## config.mk

```make
export PLATFORM = asap7
export DESIGN_NAME = game_ctrl_fsm_flat
export DESIGN_NICKNAME = d
export VERILOG_FILES = /design/src/rtl/game_pkg.sv /design/src/rtl/game_ctrl_fsm_if.sv /design/src/rtl/game_ctrl_fsm_frame_pacer.sv /design/src/rtl/game_ctrl_fsm.sv /design/src/flat_wrapper.sv
export SDC_FILE = /design/constraint.sdc
export NUM_CORES = 1
export LEC_CHECK = 0
export BUFFER_PORTS_ARGS = -buffer_cell BUFx2_ASAP7_75t_R
export CELL_PAD_IN_SITES_DETAIL_PLACEMENT = 0
export CELL_PAD_IN_SITES_GLOBAL_PLACEMENT = 1
export CORE_UTILIZATION = 51
export CORNER = TC
export DETAILED_ROUTE_END_ITERATION = 8
export GPL_TIMING_DRIVEN = 0
export PLACE_DENSITY_LB_ADDON = 0.1
export SYNTH_ARGS = -nofsm -noshare
export SYNTH_HDL_FRONTEND = slang
export SYNTH_HIERARCHICAL = 1
export SYNTH_MINIMUM_KEEP_SIZE = 0
export SYNTH_SLANG_ARGS = --single-unit
```

## constraint.sdc

```tcl
# times in ps, capacitances in fF
create_clock -name clock -period 1160 [get_ports clock]
set_input_delay 58 -clock clock [delete_from_list [all_inputs] [get_ports clock]]
set_output_delay 58 -clock clock [all_outputs]
set_load 3 [all_outputs]
```

## src/rtl/game_pkg.sv

```systemverilog
// game_pkg: shared definitions for the game control slice.
//   state_t      - encoding of the per-frame sequencer states
//   dir_t        - character direction / action codes used by the datapath
//   ON / OFF     - strobe level constants
//   strobes_t    - the Moore strobe bundle, and decode_strobes() which maps
//                  a state onto it
package game_pkg;

  typedef enum logic [3:0] {
    S_WAIT_START = 4'd0,
    S_INIT       = 4'd1,
    S_IDLE       = 4'd2,
    S_DRAW_MAP   = 4'd3,
    S_REG        = 4'd4,
    S_COLL       = 4'd5,
    S_APPLY      = 4'd6,
    S_SETTLE     = 4'd7,
    S_DRAW_LINK  = 4'd8
  } state_t;

  typedef enum logic [2:0] {
    NO_ACTION = 3'd0,
    ATTACK    = 3'd1,
    UP        = 3'd2,
    DOWN      = 3'd3,
    LEFT      = 3'd4,
    RIGHT     = 3'd5
  } dir_t;

  localparam logic ON  = 1'b1;
  localparam logic OFF = 1'b0;

  typedef struct packed {
    logic init;
    logic idle;
    logic draw_map;
    logic reg_action;
    logic apply_action;
    logic draw_link;
    logic vga_sel;
  } strobes_t;

  // vga_sel follows draw_link: the character source is selected only while
  // the character is being drawn, the map source at every other time.
  function automatic strobes_t decode_strobes(input state_t s);
    strobes_t o;
    o = '0;
    case (s)
      S_INIT:      o.init         = ON;
      S_IDLE:      o.idle         = ON;
      S_DRAW_MAP:  o.draw_map     = ON;
      S_REG:       o.reg_action   = ON;
      S_APPLY:     o.apply_action = ON;
      S_DRAW_LINK: begin
        o.draw_link = ON;
        o.vga_sel   = ON;
      end
      default:     o = '0;
    endcase
    return o;
  endfunction

endpackage

```

## src/rtl/game_ctrl_fsm_if.sv

```systemverilog
// game_ctrl_fsm_if: bundle between the frame sequencer and its neighbours
// (frame-tick generator, map renderer, character datapath, VGA mux).
//   master - the sequencer: consumes start/tick/done, drives strobes/status
//   slave  - the surrounding blocks
//
// Signalling: there is no valid/ready pairing here. start is a level sampled
// only while waiting to start; frame_tick is a one-cycle pulse; the two
// *_draw_done inputs are levels that rise when their draw completes and may
// linger one cycle after the matching enable drops. Every output is a
// registered Moore signal.
interface game_ctrl_fsm_if;
  logic       start;
  logic       frame_tick;
  logic       map_draw_done;
  logic       link_draw_done;
  logic       init;
  logic       idle;
  logic       draw_map;
  logic       reg_action;
  logic       apply_action;
  logic       draw_link;
  logic       vga_sel;
  logic [7:0] frame_count;
  logic       timeout_err;
  logic       frame_overrun;

  modport master (
    input  start, frame_tick, map_draw_done, link_draw_done,
    output init, idle, draw_map, reg_action, apply_action, draw_link,
           vga_sel, frame_count, timeout_err, frame_overrun
  );

  modport slave (
    output start, frame_tick, map_draw_done, link_draw_done,
    input  init, idle, draw_map, reg_action, apply_action, draw_link,
           vga_sel, frame_count, timeout_err, frame_overrun
  );
endinterface

```

## src/rtl/game_ctrl_fsm_frame_pacer.sv

```systemverilog
// frame_pacer: remembers a frame_tick that arrives while the sequencer is
// busy, flags a second one as an overrun, and divides frames down to
// movement steps.
//   clock, reset   - clock, async active-low reset
//   clear          - sequencer is initialising: drop all pacing state
//   in_idle        - sequencer is idle; a tick here is consumed directly
//   frame_tick     - one pulse per VGA frame
//   map_exit       - sequencer is leaving the map draw this cycle
//   pending        - a tick is waiting to start the next frame
//   frame_overrun  - sticky: a tick arrived while one was already pending
//   move_frame     - the current frame carries a movement step
module frame_pacer
  import game_pkg::*;
#(
  parameter int unsigned MOVE_DIV = 2
) (
  input  logic clock,
  input  logic reset,
  input  logic clear,
  input  logic in_idle,
  input  logic frame_tick,
  input  logic map_exit,
  output logic pending,
  output logic frame_overrun,
  output logic move_frame
);

  localparam logic [7:0] DIV_LAST = 8'(MOVE_DIV - 1);

  logic [7:0] div_q, div_d;
  logic       pending_q, pending_d;
  logic       overrun_q, overrun_d;

  always_comb begin
    div_d     = div_q;
    pending_d = pending_q;
    overrun_d = overrun_q;
    if (clear) begin
      div_d     = '0;
      pending_d = OFF;
      overrun_d = OFF;
    end else begin
      // In idle a pending tick or a fresh tick always launches a frame, so
      // nothing remains pending on the following cycle.
      if (in_idle) begin
        pending_d = OFF;
      end else if (frame_tick) begin
        if (pending_q) overrun_d = ON;
        pending_d = ON;
      end
      if (map_exit) begin
        div_d = (div_q == DIV_LAST) ? 8'd0 : div_q + 8'd1;
      end
    end
  end

  always_ff @(posedge clock or negedge reset) begin
    if (!reset) begin
      div_q     <= '0;
      pending_q <= OFF;
      overrun_q <= OFF;
    end else begin
      div_q     <= div_d;
      pending_q <= pending_d;
      overrun_q <= overrun_d;
    end
  end

  assign pending       = pending_q;
  assign frame_overrun = overrun_q;
  assign move_frame    = (div_q == DIV_LAST);

endmodule

```

## src/rtl/game_ctrl_fsm.sv

```systemverilog
// game_ctrl_fsm: once-per-frame sequencer for the map renderer and the Link
// character datapath: map redraw, optional movement step (latch command,
// collision settle, apply, sprite RAM settle), then character redraw.
//   clock, reset - clock, async active-low reset
//   bus          - game_ctrl_fsm_if.master (inputs start, frame_tick,
//                  map_draw_done, link_draw_done; strobes, vga_sel,
//                  frame_count and sticky error flags out)
//   dbg_state    - current state register, for observation
module game_ctrl_fsm
  import game_pkg::*;
#(
  parameter int unsigned MOVE_DIV     = 2,
  parameter int unsigned DRAW_TIMEOUT = 131071,
  parameter int unsigned TO_W         = 17
) (
  input  logic            clock,
  input  logic            reset,
  game_ctrl_fsm_if.master bus,
  output state_t          dbg_state
);

  localparam logic [TO_W-1:0] TO_LAST = TO_W'(DRAW_TIMEOUT - 1);

  state_t          state_q, state_d;
  logic [TO_W-1:0] to_cnt_q, to_cnt_d;
  strobes_t        strobes_q, strobes_d;
  logic [7:0]      frame_count_q, frame_count_d;
  logic            timeout_err_q, timeout_err_d;

  logic pending;
  logic move_frame;
  logic map_exit;
  logic timeout_hit;

  frame_pacer #(
    .MOVE_DIV (MOVE_DIV)
  ) u_pacer (
    .clock         (clock),
    .reset         (reset),
    .clear         (state_q == S_INIT),
    .in_idle       (state_q == S_IDLE),
    .frame_tick    (bus.frame_tick),
    .map_exit      (map_exit),
    .pending       (pending),
    .frame_overrun (bus.frame_overrun),
    .move_frame    (move_frame)
  );

  // The counter holds (cycles spent in the draw state - 1), so a hit on
  // DRAW_TIMEOUT-1 leaves after exactly DRAW_TIMEOUT cycles. It is zero in
  // every non-draw state, which makes it zero on entry to a draw state.
  assign timeout_hit = (to_cnt_q == TO_LAST);

  always_comb begin
    state_d       = state_q;
    to_cnt_d      = '0;
    frame_count_d = frame_count_q;
    timeout_err_d = timeout_err_q;
    map_exit      = OFF;
    case (state_q)
      S_WAIT_START: if (bus.start) state_d = S_INIT;
      S_INIT: begin
        frame_count_d = '0;
        timeout_err_d = OFF;
        state_d       = S_IDLE;
      end
      S_IDLE: if (bus.frame_tick || pending) state_d = S_DRAW_MAP;
      S_DRAW_MAP: begin
        if (bus.map_draw_done || timeout_hit) begin
          map_exit = ON;
          state_d  = move_frame ? S_REG : S_DRAW_LINK;
          // A done arriving together with the timeout is a normal finish.
          if (!bus.map_draw_done) timeout_err_d = ON;
        end else begin
          to_cnt_d = to_cnt_q + 1'b1;
        end
      end
      S_REG:    state_d = S_COLL;
      S_COLL:   state_d = S_APPLY;
      S_APPLY:  state_d = S_SETTLE;
      S_SETTLE: state_d = S_DRAW_LINK;
      S_DRAW_LINK: begin
        if (bus.link_draw_done || timeout_hit) begin
          frame_count_d = frame_count_q + 8'd1;
          state_d       = S_IDLE;
          if (!bus.link_draw_done) timeout_err_d = ON;
        end else begin
          to_cnt_d = to_cnt_q + 1'b1;
        end
      end
      default: state_d = S_WAIT_START;
    endcase
    // Strobes are registered from the next state so they line up with the
    // state register while depending on no input combinationally.
    strobes_d = decode_strobes(state_d);
  end

  always_ff @(posedge clock or negedge reset) begin
    if (!reset) begin
      state_q       <= S_WAIT_START;
      to_cnt_q      <= '0;
      strobes_q     <= '0;
      frame_count_q <= '0;
      timeout_err_q <= OFF;
    end else begin
      state_q       <= state_d;
      to_cnt_q      <= to_cnt_d;
      strobes_q     <= strobes_d;
      frame_count_q <= frame_count_d;
      timeout_err_q <= timeout_err_d;
    end
  end

  assign bus.init         = strobes_q.init;
  assign bus.idle         = strobes_q.idle;
  assign bus.draw_map     = strobes_q.draw_map;
  assign bus.reg_action   = strobes_q.reg_action;
  assign bus.apply_action = strobes_q.apply_action;
  assign bus.draw_link    = strobes_q.draw_link;
  assign bus.vga_sel      = strobes_q.vga_sel;
  assign bus.frame_count  = frame_count_q;
  assign bus.timeout_err  = timeout_err_q;
  assign dbg_state        = state_q;

endmodule
```

## src/flat_wrapper.sv

```systemverilog
// flat-port wrapper written by rule: the top's interface ports become plain ports
module game_ctrl_fsm_flat import game_pkg::*;
#(
  parameter int unsigned MOVE_DIV     = 2,
  parameter int unsigned DRAW_TIMEOUT = 131071,
  parameter int unsigned TO_W         = 17
)
  (clock, reset, dbg_state, bus_start, bus_frame_tick, bus_map_draw_done, bus_link_draw_done, bus_init, bus_idle, bus_draw_map, bus_reg_action, bus_apply_action, bus_draw_link, bus_vga_sel, bus_frame_count, bus_timeout_err, bus_frame_overrun);
  game_ctrl_fsm_if bus_i ();
  input  logic clock;
  input  logic reset;
  output state_t dbg_state;
  input wire logic [$bits(bus_i.start)-1:0] bus_start;
  input wire logic [$bits(bus_i.frame_tick)-1:0] bus_frame_tick;
  input wire logic [$bits(bus_i.map_draw_done)-1:0] bus_map_draw_done;
  input wire logic [$bits(bus_i.link_draw_done)-1:0] bus_link_draw_done;
  output wire logic [$bits(bus_i.init)-1:0] bus_init;
  output wire logic [$bits(bus_i.idle)-1:0] bus_idle;
  output wire logic [$bits(bus_i.draw_map)-1:0] bus_draw_map;
  output wire logic [$bits(bus_i.reg_action)-1:0] bus_reg_action;
  output wire logic [$bits(bus_i.apply_action)-1:0] bus_apply_action;
  output wire logic [$bits(bus_i.draw_link)-1:0] bus_draw_link;
  output wire logic [$bits(bus_i.vga_sel)-1:0] bus_vga_sel;
  output wire logic [$bits(bus_i.frame_count)-1:0] bus_frame_count;
  output wire logic [$bits(bus_i.timeout_err)-1:0] bus_timeout_err;
  output wire logic [$bits(bus_i.frame_overrun)-1:0] bus_frame_overrun;
  assign bus_i.start = bus_start;
  assign bus_i.frame_tick = bus_frame_tick;
  assign bus_i.map_draw_done = bus_map_draw_done;
  assign bus_i.link_draw_done = bus_link_draw_done;
  assign bus_init = bus_i.init;
  assign bus_idle = bus_i.idle;
  assign bus_draw_map = bus_i.draw_map;
  assign bus_reg_action = bus_i.reg_action;
  assign bus_apply_action = bus_i.apply_action;
  assign bus_draw_link = bus_i.draw_link;
  assign bus_vga_sel = bus_i.vga_sel;
  assign bus_frame_count = bus_i.frame_count;
  assign bus_timeout_err = bus_i.timeout_err;
  assign bus_frame_overrun = bus_i.frame_overrun;
  game_ctrl_fsm #(.MOVE_DIV(MOVE_DIV), .DRAW_TIMEOUT(DRAW_TIMEOUT), .TO_W(TO_W)) u_core (.clock(clock), .reset(reset), .bus(bus_i), .dbg_state(dbg_state));
endmodule
```

# Word level (Yosys, flattened, before mapping)
# Cells that the tools add are included.
dict set report op_classes {
  n_addsub 3
  n_eq_ne 21
  muxes 34
  reduce_logical 13
}
# op n
set ops {}
lappend ops {{4-bit case mux with 9 select lines} 1}
lappend ops {{17-bit 2-to-1 mux} 2}
lappend ops {{17-bit case mux with 2 select lines} 1}
lappend ops {{8-bit 2-to-1 mux} 4}
lappend ops {{4-bit by 3-bit equality test with 1-bit output (second input constant)} 6}
lappend ops {{4-bit 2-to-1 mux} 5}
lappend ops {{1-bit 2-to-1 mux} 18}
lappend ops {{17-bit by 1-bit adder with 17-bit output (second input constant)} 1}
lappend ops {{17-bit equality test (second input constant)} 1}
lappend ops {{8-bit by 1-bit adder with 8-bit output (second input constant)} 2}
lappend ops {{4-bit by 2-bit equality test with 1-bit output (second input constant)} 4}
lappend ops {{8-bit case mux with 2 select lines} 1}
lappend ops {{4-bit by 1-bit equality test with 1-bit output (second input constant)} 2}
lappend ops {{4-bit equality test (second input constant)} 2}
lappend ops {{8-bit by 1-bit equality test with 1-bit output (second input constant)} 1}
lappend ops {{2-bit nonzero test} 4}
lappend ops {{2-bit != test (second input constant)} 3}
lappend ops {{3-bit nonzero test} 2}
lappend ops {{5-bit AND reduction} 1}
lappend ops {{4-bit logical NOT} 1}
lappend ops {{2-bit by 1-bit != test with 1-bit output (second input constant)} 2}
lappend ops {{1-bit logical OR} 3}
lappend ops {{1-bit case mux with 3 select lines} 1}
lappend ops {{3-bit AND reduction} 1}
lappend ops {{2 further kinds} 2}
dict set report word_totals {
  ff_bits 47
}

# Longest topological paths before layout
# Gate-level depths: netlist (run 1).
dict set report logic_depth {
  depth_word 6
  depth_mapped 9
  depth_no_buf 8
}

# Cells and area by module
# The synthesis (run 1) kept the hierarchy.
# module instances cells_per_inst area_per_inst_um2 seq_area_each_um2
set by_module_without_submodules {}
lappend by_module_without_submodules {game_ctrl_fsm 1 189 27.177 13.268}
lappend by_module_without_submodules {frame_pacer 1 49 7.334 3.791}

# Worst setup path before layout (run 1)
# Ideal clock, no wire load.
dict set report synth_path {
  kind {flip-flop to flip-flop}
  from {register u_core.to_cnt_q[4]}
  to {register u_core.u_pacer.div_q[7]}
  setup_ps 20.0
  arrival_time_ps 369.6
  t_required_ps 1140.0
  slack_ps 770.4
  stages_incl_launch_ff 10
  n_path_buf 1
  period_less_slack_ps 389.6
  cell_sequence {DFFASRHQNx1 > OR5x1 > OR5x1 > NOR2x1 > OA21x2 > BUFx2 > NOR2x1 > OR4x1 > OAI21x1 > AND3x2}
}
dict set report synth_via {
  elab_chain_len 5
}
# item line_no
set synth_rtl {}
lappend synth_rtl {{from (decl)} game_ctrl_fsm.sv:25} ;# logic [TO_W-1:0] to_cnt_q, to_cnt_d;
lappend synth_rtl {{from (signal assigned)} game_ctrl_fsm.sv:107} ;# to_cnt_q <= to_cnt_d;
lappend synth_rtl {{17-bit equality test} game_ctrl_fsm.sv:52} ;# assign timeout_hit = (to_cnt_q == TO_LAST);
lappend synth_rtl {{1-bit logical OR} game_ctrl_fsm.sv:69} ;# if (bus.map_draw_done || timeout_hit) begin
lappend synth_rtl {{1-bit 2-to-1 mux} game_ctrl_fsm.sv:69}
lappend synth_rtl {{1-bit 2-to-1 mux} game_ctrl_fsm.sv:60} ;# case (state_q)
lappend synth_rtl {{via u_core.map_exit} game_ctrl_fsm.sv:32} ;# logic map_exit;
lappend synth_rtl {{2-bit nonzero test (no line)} n/a}
lappend synth_rtl {{to (signal assigned)} game_ctrl_fsm_frame_pacer.sv:63} ;# div_q <= div_d;
lappend synth_rtl {{to (decl)} game_ctrl_fsm_frame_pacer.sv:30} ;# logic [7:0] div_q, div_d;
# The timed path passes the listed nets, and every way through them passes these cells.
# A chain may end at the register's enable or synchronous reset.

# Worst setup path in the final report (run 1)
# Ends and elaborated chain as after synthesis.

==> results.sh, run 1 <==
export IMPL_ys_types=31
export IMPL_setup_viol=0
export IMPL_final_setup_tns_ps=0
export IMPL_swShare_pct=42.3
export IMPL_wl_m2_microns=235
export IMPL_synth_comb_area_leader="simple AND/OR/NAND/NOR gates"
export IMPL_p_comb_share_pct=52.9
export IMPL_pre_cts_slack_ps=749
export IMPL_period_share_pct=36.1
export IMPL_drtIter0Drc=57
export IMPL_multi_input_comb_area_sq_um=15.0
export IMPL_syn_inst=238
export IMPL_switchingPower_uw=61.1
export IMPL_synth_seq_cells=45
export IMPL_grt_total_usage_pct=7.25
export IMPL_worstPathRequired_ps=1199
export IMPL_finalWorstSetupSlack_ps=741
export IMPL_power_frac_seq_pct=32.2
export IMPL_viasPerCell=6.56
export IMPL_synthXorXnorAreaFrac_pct=3.30
export IMPL_nFillCells=392
export IMPL_cts_sinks=45
export IMPL_grt_pass1_vias=2232
export IMPL_post_dp_hpwl_microns=426
export IMPL_startpoint_type="register"
export IMPL_netlist_area_sq_um=34.5
export IMPL_drcViolationCount=0
export IMPL_grt_first_pass_wirelength_microns=970
export IMPL_vias=2452
export IMPL_p_per_area_nw_per_um2=3550
export IMPL_start_util_pct=52.3
export IMPL_cts_tree="built"
export IMPL_clkTransAtPathRegs_ps=37
export IMPL_crit_arrival_ps=458
export IMPL_place_congestion=0.537
export IMPL_fmax_ghz=2.39
export IMPL_grt_max_degree=46
export IMPL_final_layout_size_suffix_gt1_share_pct=25.5
export IMPL_syn_area_per_cell_sq_um=0.145
export IMPL_worst_pin_slew_ps=210
export IMPL_fin_util_pct=61.5
export IMPL_fin_skew_ps=5.42
export IMPL_syn_to_final_growth_pct=17.8
export IMPL_hold_class="input pin to register"
export IMPL_fp_dieH_microns=10.2
export IMPL_clockPowerShare_pct=15.0
export IMPL_num_rows=30
export IMPL_vdd_ir_drop_max_v=0.000964
export IMPL_reg2regPathDepth=9
export IMPL_cts_buffers=5
export IMPL_cp_max_fo=7
export IMPL_cts_root_buffer="BUFx2"
export IMPL_routed_wl_m4_microns=53
export IMPL_seq_area_sq_um=17.1
export IMPL_avgRoutedWirePerCell_microns=1.56
export IMPL_htree_levels=2
export IMPL_p_leak_uw=0.0273
export IMPL_final_nets=320
export IMPL_cts_setup_buffers=0
export IMPL_port_buffers=26
export IMPL_yosys_warnings=34
export IMPL_hold_ws_ps=15.8
export IMPL_cp_end_kind="register"
export IMPL_wirelength_microns=585
export IMPL_clockBufferDepth=2
export IMPL_layout_common_cells="DFFASRHQNx1 (45), TIEHIx1 (45), BUFx2 (42)"
export IMPL_worstSetupPathType="register to register"
export IMPL_status="finished clean"
export IMPL_hold_viol_final=0
export IMPL_die_x_microns=10.2
export IMPL_slew_headroom_pct=34.4
export IMPL_rsz0062_at_grt="false"
export IMPL_power_internal_uw=83.4
export IMPL_grt_overflow=0
export IMPL_finalCriticalPeriod_ps=419
export IMPL_yosys_area_share_simple_pct=25.9
export IMPL_core_area_sq_um=66.0
export IMPL_max_cap_violations=0
export IMPL_clock_latency_ps=54
export IMPL_cts_resized=0
export IMPL_holdBufCountCts=0
export IMPL_maxSlewViolCount=0
export IMPL_dieArea_sq_um=105
export IMPL_num_antenna_cells=0
export IMPL_synth_compound_area_share_pct=14.2
export IMPL_drtPass1Iterations=4
export IMPL_wl_m3_microns=279
export IMPL_io_pins=27
export IMPL_synthAdderAreaFrac_pct=0
export IMPL_hold_depth=2
export IMPL_ant_nets=0
export IMPL_yosysSeqAreaShare_pct=49.4
logic make-up after synthesis:
family,after synthesis
AND/OR/NAND/NOR,97
flip-flops,45
buffers and inverters,44
AO/OA/AOI/OAI,43
XOR/XNOR,7
other,2
cells in the mapped netlist, drive strengths merged:
library cell / count / area share [%]
OA211: 5 / 1.7
AND2: 9 / 2.3
NOR2: 10 / 2.5
OR2: 6 / 1.5
DFFASRHQN: 45 / 49
AND5: 2 / 0.68
AOI22: 1 / 0.42
XOR2: 5 / 2.3
AO211: 1 / 0.68
AO21: 10 / 2.5
BUF: 13 / 3.0
TIEHI: 2 / 0.25
AND3: 23 / 5.9
XNOR2: 2 / 0.97
AOI21: 2 / 0.68
OR4: 7 / 2.1
OAI21: 5 / 1.7
AO221: 1 / 0.42
OR3: 13 / 3.3
AO22: 4 / 1.5
AO32: 7 / 2.4
NAND2: 14 / 3.5
OAI22: 1 / 0.42
INV: 31 / 3.9
OA21: 6 / 1.8
OR5: 5 / 1.7
AND4: 8 / 2.4
state kept, by name (all words and copies together), names as in the netlist:
signal / cells
u_core/bus.frame_count: 8
u_core/u_pacer/pending: 1
u_core/u_pacer/div_q: 8
u_core/to_cnt_q: 17
u_core/bus.init: 1
u_core/u_pacer/frame_overrun: 1
u_core/bus.idle: 1
u_core/bus.reg_action: 1
u_core/bus.draw_map: 1
u_core/dbg_state: 4
u_core/bus.timeout_err: 1
u_core/bus.apply_action: 1
through the flow:
stage | power [uW] | instance area (sq um) | cells
6_report | 145 | 40.6 | 374
4_1_cts | 145 | 40.6 | 374
5_1_grt | 150 | 40.6 | 374
3_5_place_dp | 124 | 40.0 | 367
3_3_place_gp | 124 | 40.0 | 367
2_1_floorplan | 109 | 36.4 | 281
power by group through the flow:
stage	Combinational [uW]	Clock [uW]	Sequential (uW)
after detailed placement	76.4	0	47.7
after CTS	76.6	21.9	46.5
after global placement	76.2	0	47.5
final	76.4	21.6	46.5
after global routing	80.0	23.2	47.1
after floorplan	62.7	0	46.8
cell type report:
class / instances / share of cell area, %
plain buffers: 13 / 2.58
clock buffers: 7 / 1.51
inverters: 31 / 3.34
multi-input cells: 147 / 36.8
flip-flops and latches: 45 / 42.0
well taps: 60 / 4.30
tie cells: 45 / 4.84
repair buffers: 26 / 4.66
routing by layer:
layer	vias to the layer above	share of wire, %	GRT usage (%)
M7	-	0	0
M6	0	0	0
M5	0	2.7	2.17
M4	16	9.1	2.44
M3	128	48	14.1
M2	1379	40	16.9
M1	929	-	-
final timing paths:
path	endpoint	slack [ps]	from
min in group asynchronous	u_core/bus.frame_count[1]	32	reset
worst max register to register	u_core/u_pacer/div_q[7]	741	u_core/to_cnt_q[4]
max in group asynchronous	u_core/to_cnt_q[0]	1076	reset
worst min register to register	u_core/bus.timeout_err	56	u_core/bus.timeout_err
worst min-delay path	u_core/bus.init	16	bus_start
worst max-delay path	u_core/u_pacer/div_q[7]	741	u_core/to_cnt_q[4]
worst max-delay path, stage by stage (launching register included):
cell and delay (ps):
DFFASRHQNx1 77, OR5x1 69, OR5x1 69, NOR2x1 15
OA21x2 22, BUFx2 27, NOR2x1 22, OR4x1 55
OAI21x1 17, AND3x2 29
(Power assumes the default switching activity.)
==> inputs of run 2 (changes only) <==
CORE_UTILIZATION = 43   (was 51)
clock period = 350 ps   (was 1160 ps; I/O delays follow)
==> run 2 against run 1 <==
Against the previous run: the flow now finishes with violations (negative setup slack); critical path depth decreased by 1; highest routed layer unchanged; count of clock-buffer cells in the layout up 1; largest power group unchanged; final area grew 2.8%; final cell count increased by 4.5%; largest cell class unchanged.
==> results.sh, run 2 (synthesis results as in run 1) <==
export IMPL_vdd_ir_drop_max_v=0.00336
export IMPL_htree_levels=2
export IMPL_p_leak_uw=0.0290
export IMPL_grt_max_degree=46
export IMPL_port_buffers=26
export IMPL_viasPerCell=6.24
export IMPL_worstSetupPathType="register to register"
export IMPL_drtPass1Iterations=3
export IMPL_multi_input_comb_area_sq_um=15.0
export IMPL_worstPathRequired_ps=389
export IMPL_syn_to_final_growth_pct=21.0
export IMPL_rrSetupSlack_ps=-2
export IMPL_clockBufferDepth=2
export IMPL_critPathTopFamily="simple AND/OR/NAND/NOR gates"
export IMPL_mostFrequentLayoutCell="BUFx2"
export IMPL_dieArea_sq_um=120
export IMPL_hold_depth=3
export IMPL_clkTransAtPathRegs_ps=40
export IMPL_status="finished with violations"
export IMPL_core_area_sq_um=77.0
export IMPL_reg2reg_to="u_core/u_pacer/div_q[7]"
export IMPL_grt_pass1_vias=2263
export IMPL_drcViolationCount=0
export IMPL_start_util_pct=44.8
export IMPL_crit_arrival_ps=391
export IMPL_worst_pin_slew_ps=203
export IMPL_hold_ws_ps=6.83
export IMPL_cts_sinks=45
export IMPL_vias=2441
export IMPL_largest_reg_flops=17
export IMPL_final_layout_size_suffix_gt1_share_pct=28.7
export IMPL_layout_common_cells="BUFx2 (47), DFFASRHQNx1 (45), TIEHIx1 (45)"
export IMPL_slew_headroom_pct=36.7
export IMPL_reg2regPathDepth=8
export IMPL_cp_end_kind="register"
export IMPL_max_cap_violations=0
export IMPL_fmax_ghz=2.84
export IMPL_rsz0062_at_grt="true"
export IMPL_place_congestion=0.504
export IMPL_cp_max_fo=4
export IMPL_avgRoutedWirePerCell_microns=1.58
export IMPL_nFillCells=456
export IMPL_io_pins=27
export IMPL_worstPathCellList="OR5x1, OR5x1, NOR2x1, OA21x2, NOR2x2, OR4x1, OAI21x1, AND3x2"
export IMPL_fp_dieH_microns=11.0
export IMPL_final_nets=332
export IMPL_hp_start="bus_frame_tick"
export IMPL_path_buf_inv=0
export IMPL_ant_nets=0
export IMPL_finalWorstSetupSlack_ps=-2.45
export IMPL_cpPeakStageDelay_ps=70
export IMPL_setup_viol=1
export IMPL_timing_critical_path_mode_cell="OR5x1"
export IMPL_num_rows=32
export IMPL_p_per_area_nw_per_um2=11500
export IMPL_reg2reg_from="u_core/to_cnt_q[8]"
export IMPL_min_to="u_core/u_pacer/pending"
export IMPL_violations="negative setup slack"
export IMPL_cts_buffers=5
export IMPL_maxSlewViolCount=0
export IMPL_clock_latency_ps=55
export IMPL_power_total_uw=482
export IMPL_cts_tree="built"
export IMPL_wirelength_microns=618
export IMPL_period_share_pct=101
export IMPL_post_dp_hpwl_microns=430
export IMPL_cts_root_buffer="BUFx2"
export IMPL_hold_class="input pin to register"
export IMPL_startpoint_type="register"
export IMPL_cpMaxStageDelayCell="DFFASRHQNx1"
export IMPL_grt_overflow=0
export IMPL_die_x_microns=11.0
export IMPL_fin_skew_ps=5.71
export IMPL_finalCriticalPeriod_ps=352
export IMPL_top_register="u_core/to_cnt_q"
export IMPL_grt_total_usage_pct=6.50
export IMPL_seq_area_sq_um=17.1
export IMPL_pre_cts_slack_ps=-40.5
export IMPL_hold_viol_final=0
export IMPL_grt_first_pass_wirelength_mm=1.03
export IMPL_drtIter0Drc=56
export IMPL_num_antenna_cells=0
[run 2: how the worst max path moves through the flow]
stage / endpoint / depth (start not counted) / startpoint / slack (ps)
after floorplan: u_core/u_pacer/div_q[7] / 9 / u_core/to_cnt_q[6] / -22
after global placement: u_core/u_pacer/div_q[7] / 9 / u_core/to_cnt_q[7] / -39
after detailed placement: u_core/u_pacer/div_q[7] / 9 / u_core/to_cnt_q[7] / -41
after CTS: u_core/u_pacer/div_q[7] / 8 / u_core/to_cnt_q[4] / -4
after global routing: u_core/u_pacer/div_q[7] / 8 / u_core/to_cnt_q[8] / -11
final: u_core/u_pacer/div_q[7] / 8 / u_core/to_cnt_q[8] / -2
[run 2: timing repair]
| action | in CTS | in global routing |
|---|---|---|
| resized for setup | 0 | 1 |
| hold endpoints to repair | 7 | 0 |
| setup buffers | 8 | 2 |
| pin swaps | 6 | 6 |
| hold buffers | 4 | 0 |
| setup endpoints to repair | 18 | 5 |
[run 2: final cells by class]
cell class              instances  area share (%)
tie cells                      45            4.71
multi-input cells             147            36.0
inverters                      31            3.25
clock buffers                   8            1.40
plain buffers                  11            2.06
repair buffers                 40            7.33
flip-flops and latches         45            40.8
well taps                      64            4.47
[run 2: report_power, final]
group          switching, uW  leakage (uW)  internal (uW)
logic                    141        0.0218            118
clock network           46.3      0.000546           22.9
registers               18.8       0.00660            134
[run 2: through the flow]
step                      utilization (%)  area, sq um  instances  setup TNS [ps]
after floorplan                         -         36.5        281           -59.2
after global placement               52.3         40.3        371            -158
after detailed placement             52.3         40.3        371            -169
after CTS                            54.0         41.6        389           -4.15
after global routing                 54.3         41.8        391           -19.1
final                                54.3         41.8        391           -2.45
[run 2: metal layers]
layer	wire length [microns]	part of all wire (%)	vias to the layer above	GRT usage (%)
M1	-	-	954	-
M2	271	44	1381	15.8
M3	285	46	91	12.0
M4	47	7.6	15	2.39
M5	13	2.1	0	1.79
M6	0	0	0	0
M7	0	0	-	0
[run 2: worst register-to-register path: cells and delay by family (launching register included)]
family	cells	stage delay [ps]
DFF	1	70
AOI/OAI and AO/OA	2	45
and+or+nand+nor	6	221
==> inputs of run 3 (changes only) <==
BUFFER_PORTS_ARGS = not set   (was -buffer_cell BUFx2_ASAP7_75t_R)
CORE_UTILIZATION = 46   (was 43)
DONT_BUFFER_PORTS = 1   (was not set)
==> run 3 against run 2 <==
Against the previous run: the flow still finishes with violations (negative setup slack); non-clock buffer count is 15 lower; critical path depth stayed put; critical endpoint unchanged; combinational power is 2% lower; largest cell class unchanged; critical path type unchanged; sequential power hardly changed; maximum frequency is 1.8% lower; final cell count is 4.3% lower.
==> results.sh, run 3 (synthesis results as in run 1) <==
export IMPL_routed_wl_m4_microns=51
export IMPL_vdd_ir_drop_max_v=0.00405
export IMPL_cts_tree="built"
export IMPL_worstPathCellList="OR5x1, OR5x1, NOR2x1, OA21x2, NOR2x2, OR4x1, OAI21x1, AND3x2"
export IMPL_post_dp_hpwl_microns=419
export IMPL_top_register="u_core/to_cnt_q"
export IMPL_rsz0062_at_grt="true"
export IMPL_cts_buffers=5
export IMPL_max_cap_violations=0
export IMPL_drtPass1Iterations=3
export IMPL_viasPerCell=6.51
export IMPL_nFillCells=418
export IMPL_layout_common_cells="DFFASRHQNx1 (45), TIEHIx1 (45), INVx1 (29)"
export IMPL_worstPathRequired_ps=389
export IMPL_drtIter0Drc=48
export IMPL_start_util_pct=48.0
export IMPL_crit_arrival_ps=398
export IMPL_fmax_ghz=2.79
export IMPL_post_dp_cell_area_sq_um=38.3
export IMPL_fin_skew_ps=5.25
export IMPL_cts_root_buffer="BUFx2"
export IMPL_avgRoutedWirePerCell_microns=1.63
export IMPL_wl_m3_microns=283
export IMPL_finalWorstSetupSlack_ps=-8.77
export IMPL_dieArea_sq_um=114
export IMPL_grt_pass1_vias=2179
export IMPL_cp_end_kind="register"
export IMPL_hold_class="input pin to register"
export IMPL_fp_dieH_microns=10.7
export IMPL_grt_first_pass_wirelength_microns=998
export IMPL_core_area_sq_um=71.9
export IMPL_num_antenna_cells=0
export IMPL_ant_nets=0
export IMPL_syn_to_final_growth_pct=18.5
export IMPL_grt_max_degree=46
export IMPL_maxSlewViolCount=0
export IMPL_final_area_sq_um=40.9
export IMPL_grt_overflow=0
export IMPL_seq_area_sq_um=17.1
export IMPL_multi_input_comb_area_sq_um=15.0
export IMPL_hold_ws_ps=7.73
export IMPL_cpMaxStageDelayCell="DFFASRHQNx1"
export IMPL_violations="negative setup slack"
export IMPL_startpoint_type="register"
export IMPL_clkTransAtPathRegs_ps=37
export IMPL_p_leak_uw=0.0284
export IMPL_setup_viol=5
export IMPL_htree_levels=2
export IMPL_vias=2433
export IMPL_status="finished with violations"
export IMPL_worst_pin_slew_ps=195
export IMPL_slew_headroom_pct=39.0
export IMPL_final_layout_size_suffix_gt1_share_pct=26.0
export IMPL_wl_m2_microns=257
export IMPL_clock_latency_ps=54
export IMPL_hold_viol_final=0
export IMPL_largest_reg_flops=17
export IMPL_cp_max_fo=4
export IMPL_die_x_microns=10.7
export IMPL_final_nets=317
export IMPL_timing_critical_path_mode_cell="OR5x1"
export IMPL_clockBufferDepth=2
export IMPL_drcViolationCount=0
export IMPL_p_per_area_nw_per_um2=11700
export IMPL_worstSetupPathType="register to register"
export IMPL_port_buffers=0
export IMPL_io_pins=27
export IMPL_cpPeakStageDelay_ps=69
export IMPL_finalCriticalPeriod_ps=359
export IMPL_grt_total_usage_pct=6.77
export IMPL_cts_sinks=45
export IMPL_num_rows=31
export IMPL_place_congestion=0.523
export IMPL_wirelength_microns=610
export IMPL_power_total_uw=477
export IMPL_period_share_pct=103
[run 3: report_power, final]
part | total, uW | switching, uW | internal [uW]
Sequential | 154 | 20.1 | 134
Clock | 67.9 | 44.9 | 22.9
Combinational | 255 | 139 | 116
[run 3: metrics by stage]
step / utilization (%) / TNS, ps / setup WS, ps / std cells
after detailed placement: 53.3 / -189 / -41.9 / 343
after CTS: 55.8 / -112 / -22.8 / 366
after global placement: 53.3 / -170 / -39.7 / 343
after global routing: 56.9 / -60.7 / -18.0 / 374
final: 56.9 / -19.5 / -8.77 / 374
after floorplan: - / -59.2 / -22.3 / 281
[run 3: layout make-up]
type	instances	share of cell area [%]
Sequential cell	45	41.7
Inverter	31	3.42
Clock buffer	8	1.43
Tap cell	62	4.42
Buffer	12	2.53
Multi-Input combinational cell	147	36.7
Timing Repair Buffer	24	4.96
Tie cell	45	4.81
[run 3: worst paths after layout]
kind / from / to / slack [ps] / cells past startpoint
worst max-delay path: u_core/to_cnt_q[5] / u_core/u_pacer/div_q[7] / -9 / 8
worst min-delay path: bus_start / u_core/bus.init / 8 / 4
worst max register to register: u_core/to_cnt_q[5] / u_core/u_pacer/div_q[7] / -9 / 8
worst min register to register: u_core/bus.timeout_err / u_core/bus.timeout_err / 58 / 1
max in group asynchronous: reset / u_core/u_pacer/pending / 298 / 2
min in group asynchronous: reset / u_core/bus.frame_count[5] / 14 / 2
[run 3: critical path, delay by kind of cell, from the launching register on]
kind,cells,cell delay [ps]
AOI/OAI and AO/OA,2,45
DFF,1,69
and+or+nand+nor,6,228
[run 3: repair_timing]
item	CTS	global route
endpoints found under the setup margin	17	23
pin swaps	13	10
gates cloned	1	0
hold endpoints to repair	51	0
setup buffers	6	8
resized for setup	2	5
hold buffers	9	0
[run 3: layer usage]
metal / up-vias / part of all wire [%] / global-route usage, %
M1: 925 / - / -
M2: 1383 / 42 / 16.4
M3: 110 / 46 / 12.4
M4: 15 / 8.4 / 2.63
M5: 0 / 2.8 / 1.91
M6: 0 / 0 / 0
M7: - / 0 / 0
